[config.mk]
export PLATFORM = ihp-sg13g2
export DESIGN_NAME = fetch_unit
export DESIGN_NICKNAME = d
export VERILOG_FILES = /design/src/rtl/fetch_unit_pkg.sv /design/src/rtl/fetch_unit_pc_reg.sv /design/src/rtl/fetch_unit.sv
export SDC_FILE = /design/constraint.sdc
export NUM_CORES = 1
export LEC_CHECK = 0
export BUFFER_PORTS_ARGS = -buffer_cell sg13g2_buf_4
export CAP_MARGIN = 10
export CORE_ASPECT_RATIO = 0.6
export CORE_UTILIZATION = 54
export DETAILED_ROUTE_END_ITERATION = 10
export GPL_TIMING_DRIVEN = 0
export PLACE_DENSITY = 0.82
export SKIP_LAST_GASP = 1
export SYNTH_ARGS = -nofsm -noshare
export SYNTH_HDL_FRONTEND = slang
export SYNTH_SLANG_ARGS = --single-unit
[constraint.sdc]
create_clock -name clk -period 4.4 [get_ports clk]
set_clock_uncertainty 0.05 [all_clocks]
set_input_delay 0.44 -clock clk [delete_from_list [all_inputs] [get_ports clk]]
set_output_delay 0.44 -clock clk [all_outputs]
set_load 0.01 [all_outputs]
[src/rtl/fetch_unit_pkg.sv]
// Shared types, constants and helpers for the instruction-fetch stage.
package fetch_unit_pkg;

  typedef logic        u1;
  typedef logic [5:0]  u6;
  typedef logic [31:0] u32;

  localparam int INST_W           = 32;
  localparam u32 RESET_PC_DEFAULT = 32'h0000_0000;

  typedef enum logic [1:0] {
    BOOT  = 2'd0,
    FETCH = 2'd1,
    HOLD  = 2'd2,
    DROP  = 2'd3
  } fetch_state_e;

  function automatic u32 align_word(input u32 addr);
    return addr & ~32'h0000_0003;
  endfunction

endpackage

[src/rtl/fetch_unit_pc_reg.sv]
// Program counter and latched request address, with redirect/increment selection.
module fetch_unit_pc_reg
  import fetch_unit_pkg::*;
#(
  parameter u32 RESET_PC = RESET_PC_DEFAULT
) (
  input  logic        clk,
  input  logic        reset,
  input  logic        redirect_valid,
  input  logic [31:0] redirect_pc,
  input  logic        incr,
  input  logic        load_req,
  output logic [31:0] pc,
  output logic [31:0] pc_inc,
  output logic [31:0] req_addr
);

  u32 pc_next;

  assign pc_inc = pc + 32'd4;

  // Redirect wins over sequential increment; otherwise the PC holds.
  always_comb begin
    pc_next = pc;
    if (redirect_valid)
      pc_next = align_word(redirect_pc);
    else if (incr)
      pc_next = pc_inc;
  end

  // req_addr takes the value the PC is about to hold, so a request opened
  // by a redirect already points at the target.
  always_ff @(posedge clk or posedge reset) begin
    if (reset) begin
      pc       <= RESET_PC;
      req_addr <= RESET_PC;
    end else begin
      pc <= pc_next;
      if (load_req)
        req_addr <= pc_next;
    end
  end

endmodule

[src/rtl/fetch_unit.sv]
// Instruction-fetch stage: PC ownership, imem req/ack handshake, and a
// one-entry valid/ready hold register toward the decoder.
module fetch_unit
  import fetch_unit_pkg::*;
#(
  parameter u32 RESET_PC = RESET_PC_DEFAULT
) (
  input  logic              clk,
  input  logic              reset,
  output logic              imem_req,
  output logic [31:0]       imem_addr,
  input  logic              imem_ack,
  input  logic [INST_W-1:0] imem_rdata,
  input  logic              redirect_valid,
  input  logic [31:0]       redirect_pc,
  output logic              inst_valid,
  input  logic              inst_ready,
  output logic [INST_W-1:0] inst,
  output logic [31:0]       inst_pc,
  output logic [31:0]       pc_plus4
);

  fetch_state_e state, state_next;
  u32 pc, pc_inc, req_addr;
  u1  incr, load_req;

  assign incr     = (state == FETCH) && imem_ack && !redirect_valid;
  assign load_req = (state_next == FETCH);

  fetch_unit_pc_reg #(.RESET_PC(RESET_PC)) u_pc_reg (
    .clk            (clk),
    .reset          (reset),
    .redirect_valid (redirect_valid),
    .redirect_pc    (redirect_pc),
    .incr           (incr),
    .load_req       (load_req),
    .pc             (pc),
    .pc_inc         (pc_inc),
    .req_addr       (req_addr)
  );

  // A request stays open in DROP so memory still completes the handshake.
  assign imem_req   = (state == FETCH) || (state == DROP);
  assign imem_addr  = req_addr;
  assign inst_valid = (state == HOLD);

  always_ff @(posedge clk or posedge reset) begin
    if (reset)
      state <= BOOT;
    else
      state <= state_next;
  end

  always_comb begin
    state_next = state;
    unique case (state)
      BOOT:  state_next = FETCH;
      FETCH: begin
        if (redirect_valid)
          state_next = imem_ack ? FETCH : DROP;
        else if (imem_ack)
          state_next = HOLD;
      end
      HOLD:  if (redirect_valid || inst_ready) state_next = FETCH;
      DROP:  if (imem_ack) state_next = FETCH;
      default: state_next = BOOT;
    endcase
  end

  // Hold registers only load on an accepted, un-squashed fetch.
  always_ff @(posedge clk or posedge reset) begin
    if (reset) begin
      inst     <= '0;
      inst_pc  <= '0;
      pc_plus4 <= '0;
    end else if (incr) begin
      inst     <= imem_rdata;
      inst_pc  <= pc;
      pc_plus4 <= pc_inc;
    end
  end

endmodule

[ihp-sg13g2_excerpts/config.mk]
# Excerpt of ihp-sg13g2/config.mk
# A value set with ?= is a default, which the design's own settings replace.
export DONT_USE_CELLS += \
sg13g2_lgcp_1 \
sg13g2_sighold \
sg13g2_slgcp_1 \
sg13g2_dfrbp_2
export IO_PLACER_V ?= Metal2
export IO_PLACER_H ?= Metal3
export MIN_ROUTING_LAYER    ?= Metal2
export MAX_ROUTING_LAYER    ?= Metal5
[ihp-sg13g2_excerpts/tech.lef]
# Excerpt of ihp-sg13g2/lef/sg13g2_tech.lef
LAYER Metal1
  TYPE ROUTING ;
  DIRECTION HORIZONTAL ;
  PITCH 0.42 ;
  WIDTH 0.16 ;
END Metal1
LAYER Metal2
  TYPE ROUTING ;
  DIRECTION VERTICAL ;
  PITCH 0.48 ;
  WIDTH 0.20 ;
END Metal2
LAYER Metal3
  TYPE ROUTING ;
  DIRECTION HORIZONTAL ;
  PITCH 0.42 ;
  WIDTH 0.20 ;
END Metal3
LAYER Metal4
  TYPE ROUTING ;
  DIRECTION VERTICAL ;
  PITCH 0.48 ;
  WIDTH 0.20 ;
END Metal4
LAYER Metal5
  TYPE ROUTING ;
  DIRECTION HORIZONTAL ;
  PITCH 0.42 ;
  WIDTH 0.20 ;
END Metal5
# Excerpt of ihp-sg13g2/lef/sg13g2_stdcell.lef
SITE CoreSite
  CLASS CORE ;
  SIZE 0.48 BY 3.78 ;
END CoreSite
[ihp-sg13g2_excerpts/setRC.tcl]
# Excerpt of ihp-sg13g2/setRC.tcl
# kohm/um and pF/um, for estimates until the routed wires are extracted.
set_layer_rc -layer Metal2 -resistance 2.53519E-03 -capacitance 1.69121E-04
set_layer_rc -layer Metal3 -resistance 1.54329E-03 -capacitance 1.82832E-04
set_layer_rc -layer Metal4 -resistance 6.31424E-04 -capacitance 1.66454E-04
set_layer_rc -layer Metal5 -resistance 6.84051E-04 -capacitance 8.57431E-05
set_wire_rc -signal -resistance 2.07259E-03 -capacitance 1.73072E-04
set_wire_rc -clock -resistance 2.48603E-03 -capacitance 1.44812E-04
[ihp-sg13g2_excerpts/cells.lib]
/* Excerpt of the cell library that the flow read, with its values unchanged. Cells: for some kinds
   of gate, the type with the most total area after synthesis (run 1). Some cells of the worst setup
   path after synthesis (run 1) are included. Delay tables are given for some arcs of that path, cut
   to the rows and columns near its slews and loads. Of an arc's conditions, only those that set its
   delay on the path are kept. The other tables are samples, cut to their first index points.
   Everything else is left out. */
/* ihp-sg13g2/lib/sg13g2_stdcell_typ_1p20V_25C.lib */
library (sg13g2_stdcell_typ_1p20V_25C) {
  delay_model : table_lookup;
  capacitive_load_unit (1,pf);
  leakage_power_unit : "1pW";
  time_unit : "1ns";
  voltage_unit : "1V";
  nom_temperature : 25;
  nom_voltage : 1.2;
  operating_conditions (sg13g2_stdcell_typ_1p20V_25C) {
    process : 1;
    temperature : 25;
    voltage : 1.2;
  }
  lu_table_template (TIMING_DELAY_7x7ds1) {
    variable_1 : input_net_transition;
    variable_2 : total_output_net_capacitance;
  }
  power_lut_template (passive_POWER_7x1ds1) {
    variable_1 : input_transition_time;
  }
  cell (sg13g2_dfrbpq_1) {
    area : 48.9888;
    cell_leakage_power : 510.516;
    pin (Q) {
      direction : "output";
      function : "IQ";
    }
    pin (CLK) {
      direction : "input";
      capacitance : 0.00276968;
      internal_power () {
        rise_power (passive_POWER_7x1ds1) {
          index_1 ("0.0186, 0.0966");
          values ( \
            "0.0110468, 0.0106605" \
          );
        }
      }
    }
    pin (D) {
      direction : "input";
      capacitance : 0.00141962;
    }
    pin (RESET_B) {
      direction : "input";
      capacitance : 0.00508666;
    }
    ff (IQ,IQN) {
      clear : "RESET_B'";
      clocked_on : "CLK";
      next_state : "D";
    }
  }
  cell (sg13g2_mux2_1) {
    area : 18.144;
    cell_leakage_power : 246.339;
    pin (X) {
      direction : "output";
      function : "(!S*A0)+(S*A1)";
    }
    pin (A0) {
      direction : "input";
      capacitance : 0.00278055;
    }
    pin (A1) {
      direction : "input";
      capacitance : 0.00288461;
    }
    pin (S) {
      direction : "input";
      capacitance : 0.00505031;
    }
  }
  cell (sg13g2_nand2_1) {
    area : 7.2576;
    cell_leakage_power : 81.2456;
    pin (Y) {
      direction : "output";
      function : "!(A*B)";
    }
    pin (A) {
      direction : "input";
      capacitance : 0.00288593;
    }
    pin (B) {
      direction : "input";
      capacitance : 0.00297812;
    }
  }
  cell (sg13g2_nand4_1) {
    area : 10.8864;
    pin (Y) {
      direction : "output";
      function : "!(A*B*C*D)";
      timing () {
        related_pin : "C";
        timing_sense : negative_unate;
        timing_type : combinational;
        cell_fall (TIMING_DELAY_7x7ds1) {
          index_1 ("0.174, 0.3294");
          index_2 ("0.001, 0.0234");
          values ( \
            "0.122763, 0.31317", \
            "0.149237, 0.359991" \
          );
        }
      }
    }
    pin (A) {
      direction : "input";
      capacitance : 0.00287103;
    }
    pin (B) {
      direction : "input";
      capacitance : 0.00301034;
    }
    pin (C) {
      direction : "input";
      capacitance : 0.00302907;
    }
    pin (D) {
      direction : "input";
      capacitance : 0.00299934;
    }
  }
  cell (sg13g2_nor3_1) {
    area : 9.072;
    pin (Y) {
      direction : "output";
      function : "!(A+B+C)";
      timing () {
        related_pin : "B";
        timing_sense : negative_unate;
        timing_type : combinational;
        cell_rise (TIMING_DELAY_7x7ds1) {
          index_1 ("0.0186, 0.0966, 0.174");
          index_2 ("0.001, 0.0234");
          values ( \
            "0.0713288, 0.270165", \
            "0.0964829, 0.298894", \
            "0.112423, 0.325133" \
          );
        }
      }
    }
    pin (A) {
      direction : "input";
      capacitance : 0.00301098;
    }
    pin (B) {
      direction : "input";
      capacitance : 0.00302226;
    }
    pin (C) {
      direction : "input";
      capacitance : 0.00289876;
    }
  }
  cell (sg13g2_o21ai_1) {
    area : 9.072;
    cell_leakage_power : 126.64;
    pin (Y) {
      direction : "output";
      function : "!((A1+A2)*B1)";
      timing () {
        related_pin : "A2";
        timing_sense : negative_unate;
        timing_type : combinational;
        cell_rise (TIMING_DELAY_7x7ds1) {
          index_1 ("0.0186, 0.0966");
          index_2 ("0.001, 0.0234");
          values ( \
            "0.0584838, 0.216364", \
            "0.0878974, 0.251992" \
          );
        }
      }
    }
    pin (A1) {
      direction : "input";
      capacitance : 0.00337155;
    }
    pin (A2) {
      direction : "input";
      capacitance : 0.0033406;
    }
    pin (B1) {
      direction : "input";
      capacitance : 0.00320963;
    }
  }
  cell (sg13g2_xnor2_1) {
    area : 14.5152;
    cell_leakage_power : 194.767;
    pin (Y) {
      direction : "output";
      function : "!(A^B)";
      timing () {
        related_pin : "B";
        timing_sense : positive_unate;
        timing_type : combinational;
        when : "A";
        cell_fall (TIMING_DELAY_7x7ds1) {
          index_1 ("0.0186, 0.0966, 0.174");
          index_2 ("0.001, 0.0234");
          values ( \
            "0.0719399, 0.16319", \
            "0.103958, 0.197621", \
            "0.124748, 0.219568" \
          );
        }
      }
    }
    pin (A) {
      direction : "input";
      capacitance : 0.00562179;
    }
    pin (B) {
      direction : "input";
      capacitance : 0.00508831;
    }
  }
}
# [The excerpt's cells in the synthesized netlist (run 1)]
[synth_cell_usage] cell="dfrbpq_1" count=160 area_um2=7838.2
[synth_cell_usage] cell="mux2_1" count=88 area_um2=1596.7
[synth_cell_usage] cell="xnor2_1" count=35 area_um2=508.0
[synth_cell_usage] cell="o21ai_1" count=43 area_um2=390.1
[synth_cell_usage] cell="nand2_1" count=48 area_um2=348.4
[synth_cell_usage] cell="nand4_1" count=19 area_um2=206.8
[synth_cell_usage] cell="nor3_1" count=13 area_um2=117.9
[synth_cell_usage] cell="other types (26)" count=255 area_um2=2460.3
[synth_cell_usage] cell="all cells" count=661 area_um2=13466.4

# [Slew, load and delay along the worst setup path after synthesis (run 1)]
# No wires, ideal clock.
[synth_launch] path_type="input to register" input_arrival_ns=0.4400
[synth_path_arcs] cell="nand3b_1" arc="C -> Y" edge_in_out="rise -> fall" input_slew_ns=0.0000 fanout=1 load_cap_pF=0.0022 cell_delay_ns=0.0617 t_out_ns=0.5017
[synth_path_arcs] cell="buf_1" arc="A -> X" edge_in_out="fall -> fall" input_slew_ns=0.0538 fanout=8 load_cap_pF=0.0234 cell_delay_ns=0.1233 t_out_ns=0.6250
[synth_path_arcs] cell="nor3_1" arc="B -> Y" edge_in_out="fall -> rise" input_slew_ns=0.0800 fanout=7 load_cap_pF=0.0213 cell_delay_ns=0.2740 t_out_ns=0.8991
[synth_path_arcs] cell="nand4_1" arc="C -> Y" edge_in_out="rise -> fall" input_slew_ns=0.2990 fanout=2 load_cap_pF=0.0079 cell_delay_ns=0.2079 t_out_ns=1.1069
[synth_path_arcs] cell="xnor2_1" arc="B -> Y" edge_in_out="fall -> fall" input_slew_ns=0.1513 fanout=1 load_cap_pF=0.0032 cell_delay_ns=0.1277 t_out_ns=1.2347
[synth_path_arcs] cell="o21ai_1" arc="A2 -> Y" edge_in_out="fall -> rise" input_slew_ns=0.0452 fanout=1 load_cap_pF=0.0014 cell_delay_ns=0.0714 t_out_ns=1.3061
[synth_path_end] arrival_time_ns=1.3061 required_ns=4.2217 slack_ns=2.9156

==> summary.md, run 1 <==
| Metric | Value |
|---|---|
| Power Density | `273.1 nW/um^2` |
| Min Clock Period, post-route | `2.201 ns` |
| Outcome | `finished with violations` |
| Crit path kind | `reg2reg` |
| Area leader, netlist | `dfrbpq_1` |
| Die area | `37580 sq um` |
| Leakage | `524.8 nW` |
| Final-report max-slew violation count | `0` |
| Fin Setup TNS | `0 ns` |
| Worst-path fanout max | `8` |
| First-pass DRT Iterations | `5` |
| Top delay family on crit path | `simple AND/OR/NAND/NOR gates` |
| Port Buffers | `196` |
| CTS tree | `built` |
| Violated checks | `fanout limit` |
| Clk buf depth | `3` |
| Synth unique cells | `33` |
| Fmax | `0.4543 GHz` |
| Final setup margin | `2.199 ns` |
| Yosys warning count | `1` |
| Layout area overhead | `35.69%` |
| Period Utilization, post-route | `50.03%` |
| DIE HEIGHT | `157.3 um` |
| Yosys reg bits | `160` |
| Multi-input logic area | `4879 sq um` |
| Gr usage total | `12.45%` |
| Most numerous cell in the Yosys netlist | `dfrbpq_1` |
| Fraction of layout cells with a size suffix above 1 | `28.07%` |
| Post CTS Setup Buffer Count | `0` |
| Root Driver | `buf_8` |
| Slew margin rel. | `80.49%` |
| Register clock-pin slew on the reported worst setup and hold paths | `0.03 ns` |
| Crit. End Element | `flop` |
| Top cell type's share of synthesized area | `58.21%` |
| CTS Buf Count | `49` |
| CP arrival | `2.39 ns` |
| Drt drc | `0` |
| CTS H-tree lvls | `5` |
| Min-delay worst type | `in2reg` |
| Top FF cell, synth | `dfrbpq_1` |
| Initial cell density of the core | `56.47%` |
| CP peak stage delay | `0.41 ns` |
| Clock sink count | `160` |
| Average wire per standard cell | `36.23 um` |
| Measured slew at the worst slew-check pin | `0.4893 ns` |
| Placed Instances | `920` |
| Tap cells | `0` |
| Initial antenna violation count | `0` |
| FF+latch area | `7838 sq um` |
| Rows | `31` |
| I/O Pins | `199` |
| Peak supply drop | `0.007489 V` |
| Post-Syn Area per Cell | `20.37 sq um` |
| Dpl hpwl | `27570 um` |
| Post-Layout Inst Area | `18270 sq um` |
| Die Wd | `238.9 um` |
| Register area share after synthesis | `58.21%` |
| Final GP Congestion | `0.5300` |
| CP max stage cell | `nor4_2` |
| DP Area | `16770 sq um` |
| Worst skew pair latency | `0.37 ns` |
| Area contributors post-synth | `dfrbpq_1 (58%), mux2_1 (12%), xnor2_1 (3.8%)` |
| Power, Total | `4.991 mW` |
| Crit-path cells | `buf_8 -> buf_1 -> nand4_1 -> nor4_2 -> buf_8 -> buf_1 -> nand3_1 -> xnor2_1 -> mux2_1` |
| Vias in the first global route | `6592` |
| Maxcap violations | `0` |
| Global-route wire length before repair | `52200 um` |
| RSZ-0062 raised after global routing | `false` |
| Nets | `1040` |
| Post-synth top cells | `dfrbpq_1 (160), mux2_1 (88), nand2_1 (48), nor2_1 (47), o21ai_1 (43)` |
| Antenna diodes | `0` |
| Pre-CTS setup slack | `2.225 ns` |
| Routed WL | `35110 um` |
| Grt ovf | `0` |
| Syn Nets | `730` |
| Hold buffers post-CTS | `0` |
| Quantity of gates resized following cts | `0` |
| WP buf/inv | `4` |
| # setup viols final | `0` |
| Total number of vias | `6166` |
| Number of fill cells | `912` |
| Final Hold Viols | `0` |
| Routed vias/inst | `6.363` |
| Number of DRC markers in iteration 0 | `404` |
| Post-synthesis instance area | `13470 sq um` |
| Syn Inst Count | `661` |
| Fin cells | `969` |
| Critical Path RT | `4.59 ns` |
| Core area | `23850 sq um` |
| Detail Route Antenna Nets | `0` |
| Largest net degree at the start of global routing | `17` |
| Startpoint type of the worst setup path | `flop` |
| Max-fanout violation count | `1` |
[through the flow]
stage / hold slack (ns) / utilization [%]
2_1_floorplan: 0.2164 / -
3_3_place_gp: 0.2275 / 68.40
3_5_place_dp: 0.2320 / 70.31
4_1_cts: 0.1800 / 76.62
5_1_grt: 0.1776 / 76.62
6_report: 0.2021 / 76.62
[area by class of cell]
cell class              count  share of cell area, %
flip-flops and latches    160                  42.90
multi-input cells         420                  26.70
repair buffers            259                  18.07
clock buffers              49                  8.232
plain buffers              63                  3.565
inverters                  18                 0.5362
[per-layer routing]
layer	vias to the layer above	GRT usage, %	wire length [um]
Metal5	-	0.08227	150
Metal4	12	0.1094	1224
Metal1	2990	-	-
Metal2	2936	30.05	17370
Metal3	228	20.75	16360
[kinds of logic (layout without fill, tap and decap cells)]
family,count (synthesis),in the layout,share of synthesized area (%)
DFF,160,160,58.21
buffers and inverters,81,389,5.565
and+or+nand+nor,190,190,12.34
muxes,88,88,11.86
AOI/OAI and AO/OA,87,87,6.103
xor gates and xnor gates,55,55,5.928
[layout by cell type, fill, tap and decap left out]
| cell type | instances |
|---|---|
| a21o_1 | 4 |
| a21oi_1 | 36 |
| a21oi_2 | 1 |
| a221oi_1 | 2 |
| a22oi_1 | 1 |
| and2_1 | 9 |
| and3_1 | 2 |
| and4_1 | 1 |
| and4_2 | 1 |
| buf_1 | 105 |
| buf_16 | 17 |
| buf_2 | 8 |
| buf_4 | 202 |
| buf_8 | 39 |
| dfrbpq_1 | 160 |
| inv_1 | 18 |
| mux2_1 | 88 |
| nand2_1 | 48 |
| nand2b_1 | 8 |
| nand3_1 | 25 |
| nand3b_1 | 1 |
| nand4_1 | 19 |
| nor2_1 | 47 |
| nor2_2 | 1 |
| nor2b_1 | 4 |
| nor3_1 | 13 |
| nor4_1 | 4 |
| nor4_2 | 3 |
| o21ai_1 | 43 |
| or2_1 | 3 |
| or4_1 | 1 |
| xnor2_1 | 35 |
| xor2_1 | 20 |
[report_power, final]
part,internal [mW],switching [mW]
combinational,0.513,0.389
sequential,2.38,0.142
clock,1.08,0.488
total,3.97,1.02
[tightest hold or removal path, stage by stage]
cell	delay [ns]
buf_4	0.06
nand2_1	0.05
o21ai_1	0.04
[path summary, 6_finish.rpt]
kind / start / end / slack [ns] / cells past startpoint
min in group asynchronous: reset / u_pc_reg.req_addr[18]$_DFFE_PP0P_ / 0.52 / 3
min: redirect_pc[25] / u_pc_reg.pc[25]$_DFF_PP0_ / 0.20 / 3
min reg2reg: u_pc_reg.req_addr[19]$_DFFE_PP0P_ / u_pc_reg.req_addr[19]$_DFFE_PP0P_ / 0.24 / 2
max reg2reg: u_pc_reg.pc[7]$_DFF_PP0_ / u_pc_reg.pc[20]$_DFF_PP0_ / 2.20 / 9
max: u_pc_reg.pc[7]$_DFF_PP0_ / u_pc_reg.pc[20]$_DFF_PP0_ / 2.20 / 9
max in group asynchronous: reset / u_pc_reg.req_addr[15]$_DFFE_PP0P_ / 3.18 / 5
[sequential cells by signal (all words and copies together) (netlist names)]
| register | count |
|---|---|
| u_pc_reg.pc | 32 |
| inst | 32 |
| inst_pc | 32 |
| pc_plus4 | 30 |
| u_pc_reg.req_addr | 32 |
| state | 2 |
Power figures use the tool's default switching activity.
==> run 2: changes to the inputs <==
CORE_UTILIZATION = 49   (was 54)
PLACE_DENSITY = 0.79   (was 0.82)
clock period = 1.8 ns   (was 4.4 ns; I/O delays follow)
==> run 2 against run 1 <==
  * The run still ends with fanout limit unresolved
  * Sequential power up 140%
  * Power increased by 150%
  * Clock-buffer cell count stayed put
  * Worst hold slack lost 0.18 ns
  * Die area up 8.3%
  * First-iteration DRC count shrank 1.7%
  * Via count grew 3.1%
  * Maximum frequency is 28% higher
  * Sequential share of layout area shrank 2.5 points
  * Critical endpoint is now inst[1]$_DFFE_PP0P_
==> summary.md, run 2 (synthesis gave the netlist of run 1 again) <==
| Metric | Value |
|---|---|
| Psw | `2.507 mW` |
| Fraction of layout cells with a size suffix above 1 | `28.01%` |
| Nets | `1110` |
| Tap cells | `0` |
| Metal4 WL post-DR | `1187 um` |
| Initial cell density of the core | `50.54%` |
| Final-report max-slew violation count | `0` |
| Pre-CTS setup slack | `-0.3038 ns` |
| Routed vias/inst | `6.121` |
| Placed Instances | `921` |
| Routed WL | `36450 um` |
| Detail Route Antenna Nets | `0` |
| Min Clock Period, post-route | `1.723 ns` |
| Largest net degree at the start of global routing | `17` |
| CTS tree | `built` |
| Rows | `33` |
| Critical Path RT | `2.00 ns` |
| Min-delay worst type | `in2reg` |
| Power Density | `633.8 nW/um^2` |
| Antenna diodes | `0` |
| Worst-path fanout max | `8` |
| Final core area utilization | `72.79%` |
| Reg2reg setup slack | `0.08 ns` |
| Leakage | `652.5 nW` |
| I/O Pins | `199` |
| FF+latch area | `7838 sq um` |
| Dpl hpwl | `27180 um` |
| Violated checks | `fanout limit` |
| Average wire per standard cell | `35.08 um` |
| Measured slew at the worst slew-check pin | `0.3932 ns` |
| Internal power | `9.785 mW` |
| Initial antenna violation count | `0` |
| Die area | `40690 sq um` |
| Global-route wire length before repair | `53360 um` |
| Clk buf depth | `3` |
| Root Driver | `buf_8` |
| Die Wd | `249.0 um` |
| # setup viols final | `0` |
| CP arrival | `1.92 ns` |
| Vias in the first global route | `6811` |
| Maxcap violations | `0` |
| Max-fanout violation count | `1` |
| Fmax | `0.5802 GHz` |
| First-pass DRT Iterations | `4` |
| Clk pwr share | `31.2%` |
| Final setup margin | `0.07655 ns` |
| Worst skew pair latency | `0.37 ns` |
| Combinational share of power | `18.7%` |
| Number of fill cells | `1078` |
| Gr usage total | `11.80%` |
| Fin cells | `1039` |
| Core area | `26640 sq um` |
| Layout area overhead | `44.02%` |
| CTS H-tree lvls | `5` |
| Final Hold Viols | `0` |
| DP Area | `16780 sq um` |
| DIE HEIGHT | `163.4 um` |
| Total number of vias | `6360` |
| Drt drc | `0` |
| Commonest cells after routing, fill and taps aside | `buf_4 (205), dfrbpq_1 (160), buf_1 (101)` |
| CTS Buf Count | `49` |
| Post-Layout Inst Area | `19390 sq um` |
| Register clock-pin slew on the reported worst setup and hold paths | `0.03 ns` |
| WL Metal2 | `17260 um` |
| Reg power frac | `50.1%` |
| WL Metal3 | `17990 um` |
| Slew margin rel. | `84.32%` |
| Multi-input logic area | `4908 sq um` |
| Crit. End Element | `flop` |
| Startpoint type of the worst setup path | `flop` |
| Number of DRC markers in iteration 0 | `397` |
| Outcome | `finished with violations` |
| Crit path kind | `reg2reg` |
| Final GP Congestion | `0.5451` |
| Sw Ratio | `20.39%` |
| Peak supply drop | `0.01146 V` |
| Clock sink count | `160` |
| Port Buffers | `196` |
| Commonest non-fill, non-tap cell in the layout | `buf_4` |
| Period Utilization, post-route | `95.75%` |
| Grt ovf | `0` |
run 2: final timing paths:
kind / end / start / depth (start not counted)
min in group asynchronous: inst[30]$_DFFE_PP0P_ / reset / 4
max reg2reg: inst[1]$_DFFE_PP0P_ / state[0]$_DFF_PP0_ / 9
max in group asynchronous: pc_plus4[15]$_DFFE_PP0P_ / reset / 7
min: u_pc_reg.pc[11]$_DFF_PP0_ / redirect_pc[11] / 3
max: inst[1]$_DFFE_PP0P_ / state[0]$_DFF_PP0_ / 9
min reg2reg: u_pc_reg.pc[0]$_DFF_PP0_ / u_pc_reg.pc[0]$_DFF_PP0_ / 1
run 2: layout make-up:
class,count,area share (%)
clock buffers,49,7.756
multi-input cells,420,25.31
repair buffers,329,22.58
plain buffers,63,3.405
inverters,18,0.5333
flip-flops and latches,160,40.42
run 2: critical path, stage by stage (launching register included):
cell and delay, ns:
dfrbpq_1 0.22, nand3b_1 0.10, buf_2 0.17, nor2_1 0.15, buf_4 0.19, buf_8 0.10, buf_2 0.13, buf_4 0.13
buf_1 0.16, mux2_1 0.20
run 2: power by group through the flow:
| stage | clock network [mW] | registers [mW] | logic [mW] |
|---|---|---|---|
| after floorplan | 0 | 6.23 | 0.748 |
| after global placement | 0 | 6.17 | 2.11 |
| after detailed placement | 0 | 6.18 | 2.19 |
| after CTS | 3.82 | 6.15 | 2.30 |
| after global routing | 4.01 | 6.22 | 2.47 |
| final | 3.83 | 6.16 | 2.30 |
run 2: what timing repair did:
item                       4_1_cts  5_1_grt
gates resized for setup          4       12
hold buffers                    59        0
pin swaps                        3        7
hold endpoints to repair        62        0
setup endpoints to repair       43       45
setup buffers                    3        7
run 2: per-stage QoR:
stage	TNS, ns	hold slack [ns]	power (mW)
finish	0	0.02422	12.29
global route	-0.001902	0.006000	12.70
CTS	-0.008030	0.001235	12.27
detailed placement	-4.807	0.2285	8.372
global placement	0	0.2256	8.278
floorplan	0	0.2164	6.983
run 2: routing by layer:
layer | vias to the layer above | part of all wire, % | GRT usage, %
Metal1 | 3136 | - | -
Metal2 | 3020 | 47 | 26.85
Metal3 | 198 | 49 | 20.84
Metal4 | 6 | 3.3 | 0.08752
Metal5 | - | 0.044 | 0
==> run 3: changes to the inputs <==
CORE_UTILIZATION = 54   (was 49)
MAX_ROUTING_LAYER = Metal4   (was not set)
PLACE_DENSITY = 0.82   (was 0.79)
clock period = 1.65 ns   (was 1.8 ns; I/O delays follow)
==> run 3 against run 2 <==
  * The run ends with fanout limit, setup timing unresolved
  * First-iteration DRC count up 18%
  * Routed wire length up 6.4%
  * Register-to-register slack worse by 0.21 ns
  * Critical path depth down 1
  * Non-clock buffer count up 12
  * Sequential share of layout area down 0.39 points
  * Utilization up 9.4 points
  * Final area up 1.0%
  * Combinational power up 12%
  * Setup slack worse by 0.21 ns
  * Maximum frequency down 3.1%
  * Power up 9.8%
==> summary.md, run 3 (synthesis gave the netlist of run 1 again) <==
| Metric | Value |
|---|---|
| Outcome | `finished with violations` |
| Violated checks | `fanout limit, setup timing` |
| Commonest cells after routing, fill and taps aside | `buf_4 (207), dfrbpq_1 (158), buf_1 (101)` |
| Power Density | `689.0 nW/um^2` |
| Detail Route Antenna Nets | `0` |
| Crit-path cells | `buf_1 -> nand4_1 -> buf_2 -> nor4_2 -> buf_2 -> nand3_1 -> xnor2_1 -> mux2_1` |
| Min-delay worst type | `in2reg` |
| CTS H-tree lvls | `5` |
| CP arrival | `1.97 ns` |
| Measured slew at the worst slew-check pin | `0.3685 ns` |
| Core area | `23850 sq um` |
| Antenna diodes | `0` |
| CTS tree | `built` |
| Final setup margin | `-0.1290 ns` |
| Dpl hpwl | `27290 um` |
| Post-Layout Inst Area | `19590 sq um` |
| Startpoint type of the worst setup path | `flop` |
| Worst-path fanout max | `7` |
| CP max stage cell | `nand4_1` |
| Final GP Congestion | `0.6903` |
| Die area | `37580 sq um` |
| First-pass DRT Iterations | `5` |
| Routed vias/inst | `6.502` |
| Root Driver | `buf_8` |
| Tap cells | `0` |
| Clock sink count | `160` |
| Fmax | `0.5621 GHz` |
| Total number of vias | `6834` |
| Vias in the first global route | `7105` |
| Fraction of layout cells with a size suffix above 1 | `28.92%` |
| # setup viols final | `9` |
| Gr busiest metal | `Metal2` |
| Metal4 Resource Use GR | `0.5350%` |
| Largest net degree at the start of global routing | `17` |
| Leakage | `493.0 nW` |
| Hold Path Stages | `4` |
| Initial antenna violation count | `0` |
| Number of fill cells | `729` |
| Slew margin rel. | `85.30%` |
| Crit path kind | `reg2reg` |
| Max-fanout violation count | `1` |
| Drt drc | `0` |
| Peak supply drop | `0.01068 V` |
| Commonest non-fill, non-tap cell in the layout | `buf_4` |
| Port Buffers | `196` |
| Min Clock Period, post-route | `1.779 ns` |
| Final Hold Viols | `0` |
| Average wire per standard cell | `36.89 um` |
| Clk buf depth | `3` |
| Grt ovf | `0` |
| CP peak stage delay | `0.27 ns` |
| Initial cell density of the core | `56.47%` |
| Period Utilization, post-route | `107.8%` |
| GR Util Metal3 | `21.60%` |
| Layout area overhead | `45.50%` |
| Metal2 GRT Util | `31.44%` |
| CTS Buf Count | `49` |
| Global-route wire length before repair | `55320 um` |
| DIE HEIGHT | `157.3 um` |
| Register clock-pin slew on the reported worst setup and hold paths | `0.03 ns` |
| Number of DRC markers in iteration 0 | `470` |
| Maxcap violations | `0` |
| Reg2Reg Depth | `8` |
| Die Wd | `238.9 um` |
| I/O Pins | `199` |
| Worst skew pair latency | `0.37 ns` |
| Rows | `31` |
| Gr usage total | `18.25%` |
| Crit. End Element | `flop` |
| Most used cell, CP | `buf_2` |
| Routed WL | `38780 um` |
| DP Area | `16780 sq um` |
| Nets | `1122` |
| Final-report max-slew violation count | `0` |
| Pre-CTS setup slack | `-0.5491 ns` |
| Critical Path RT | `1.85 ns` |
[run 3: cell types whose count changed in the layout (fill, tap and decap cells not counted)]
| cell | previous run | this run |
|---|---|---|
| dlygate4sd3_1 | 59 | 62 |
| nand2_1 | 48 | 47 |
| nor3_1 | 12 | 11 |
| buf_2 | 20 | 24 |
| dfrbpq_2 | 0 | 2 |
| nand2_2 | 0 | 1 |
| nor3_2 | 1 | 2 |
| buf_4 | 205 | 207 |
| buf_8 | 39 | 42 |
| dfrbpq_1 | 160 | 158 |
[run 3: power by group]
group	switching [mW]	internal [mW]	total (mW)
logic	1.11	1.47	2.57
clock network	1.32	2.87	4.19
registers	0.384	6.35	6.74
total	2.81	10.7	13.5
[run 3: path summary, 6_finish.rpt]
kind	startpoint	to	slack [ns]
hold / removal	redirect_pc[13]	u_pc_reg.pc[13]$_DFF_PP0_	0.09
setup / recovery	u_pc_reg.pc[21]$_DFF_PP0_	u_pc_reg.pc[29]$_DFF_PP0_	-0.13
min in group asynchronous	reset	u_pc_reg.req_addr[18]$_DFFE_PP0P_	0.17
max in group asynchronous	reset	u_pc_reg.pc[6]$_DFF_PP0_	0.75
hold reg to reg	u_pc_reg.pc[1]$_DFF_PP0_	u_pc_reg.pc[1]$_DFF_PP0_	0.23
setup reg to reg	u_pc_reg.pc[21]$_DFF_PP0_	u_pc_reg.pc[29]$_DFF_PP0_	-0.13
[run 3: area by class of cell]
| cell class | instances | area, sq um | share of cell area [%] |
|---|---|---|---|
| Sequential cell | 160 | 7842 | 40.02 |
| Multi-Input combinational cell | 420 | 4919 | 25.10 |
| Timing Repair Buffer | 341 | 4558 | 23.26 |
| Clock buffer | 49 | 1504 | 7.677 |
| Buffer | 63 | 667.7 | 3.408 |
| Inverter | 18 | 103.4 | 0.5278 |
[run 3: what timing repair did]
item	4_1_cts	5_1_grt
endpoints found under the hold margin	68	0
setup buffers	9	10
hold buffers	62	0
pin swaps	7	13
gates cloned	0	0
gates resized for setup	9	26
setup endpoints to repair	100	83
[run 3: critical path: cells and delay by family (launching register included)]
family | cells | cell delay (ns)
buffers and inverters | 3 | 0.52
xor gates and xnor gates | 1 | 0.16
muxes | 1 | 0.14
and+or+nand+nor | 3 | 0.60
DFF | 1 | 0.17
[run 3: per-layer routing]
metal | share of wire [%] | routed length [um]
Metal4 | 6.0 | 2323
Metal2 | 48 | 18770
Metal5 | 0 | 0
Metal3 | 46 | 17680
[run 3: stage by stage]
stage | setup TNS [ns] | utilization [%] | hold slack (ns) | power [mW] | instances
floorplan | 0 | - | 0.2164 | 7.618 | 661
global placement | -0.05376 | 68.42 | 0.2274 | 9.016 | 857
detailed placement | -13.05 | 70.37 | 0.2297 | 9.151 | 921
CTS | 0 | 81.39 | 0.05496 | 13.42 | 1041
global route | -1.141 | 82.16 | 0.09205 | 13.91 | 1051
finish | -0.4931 | 82.16 | 0.08637 | 13.50 | 1051
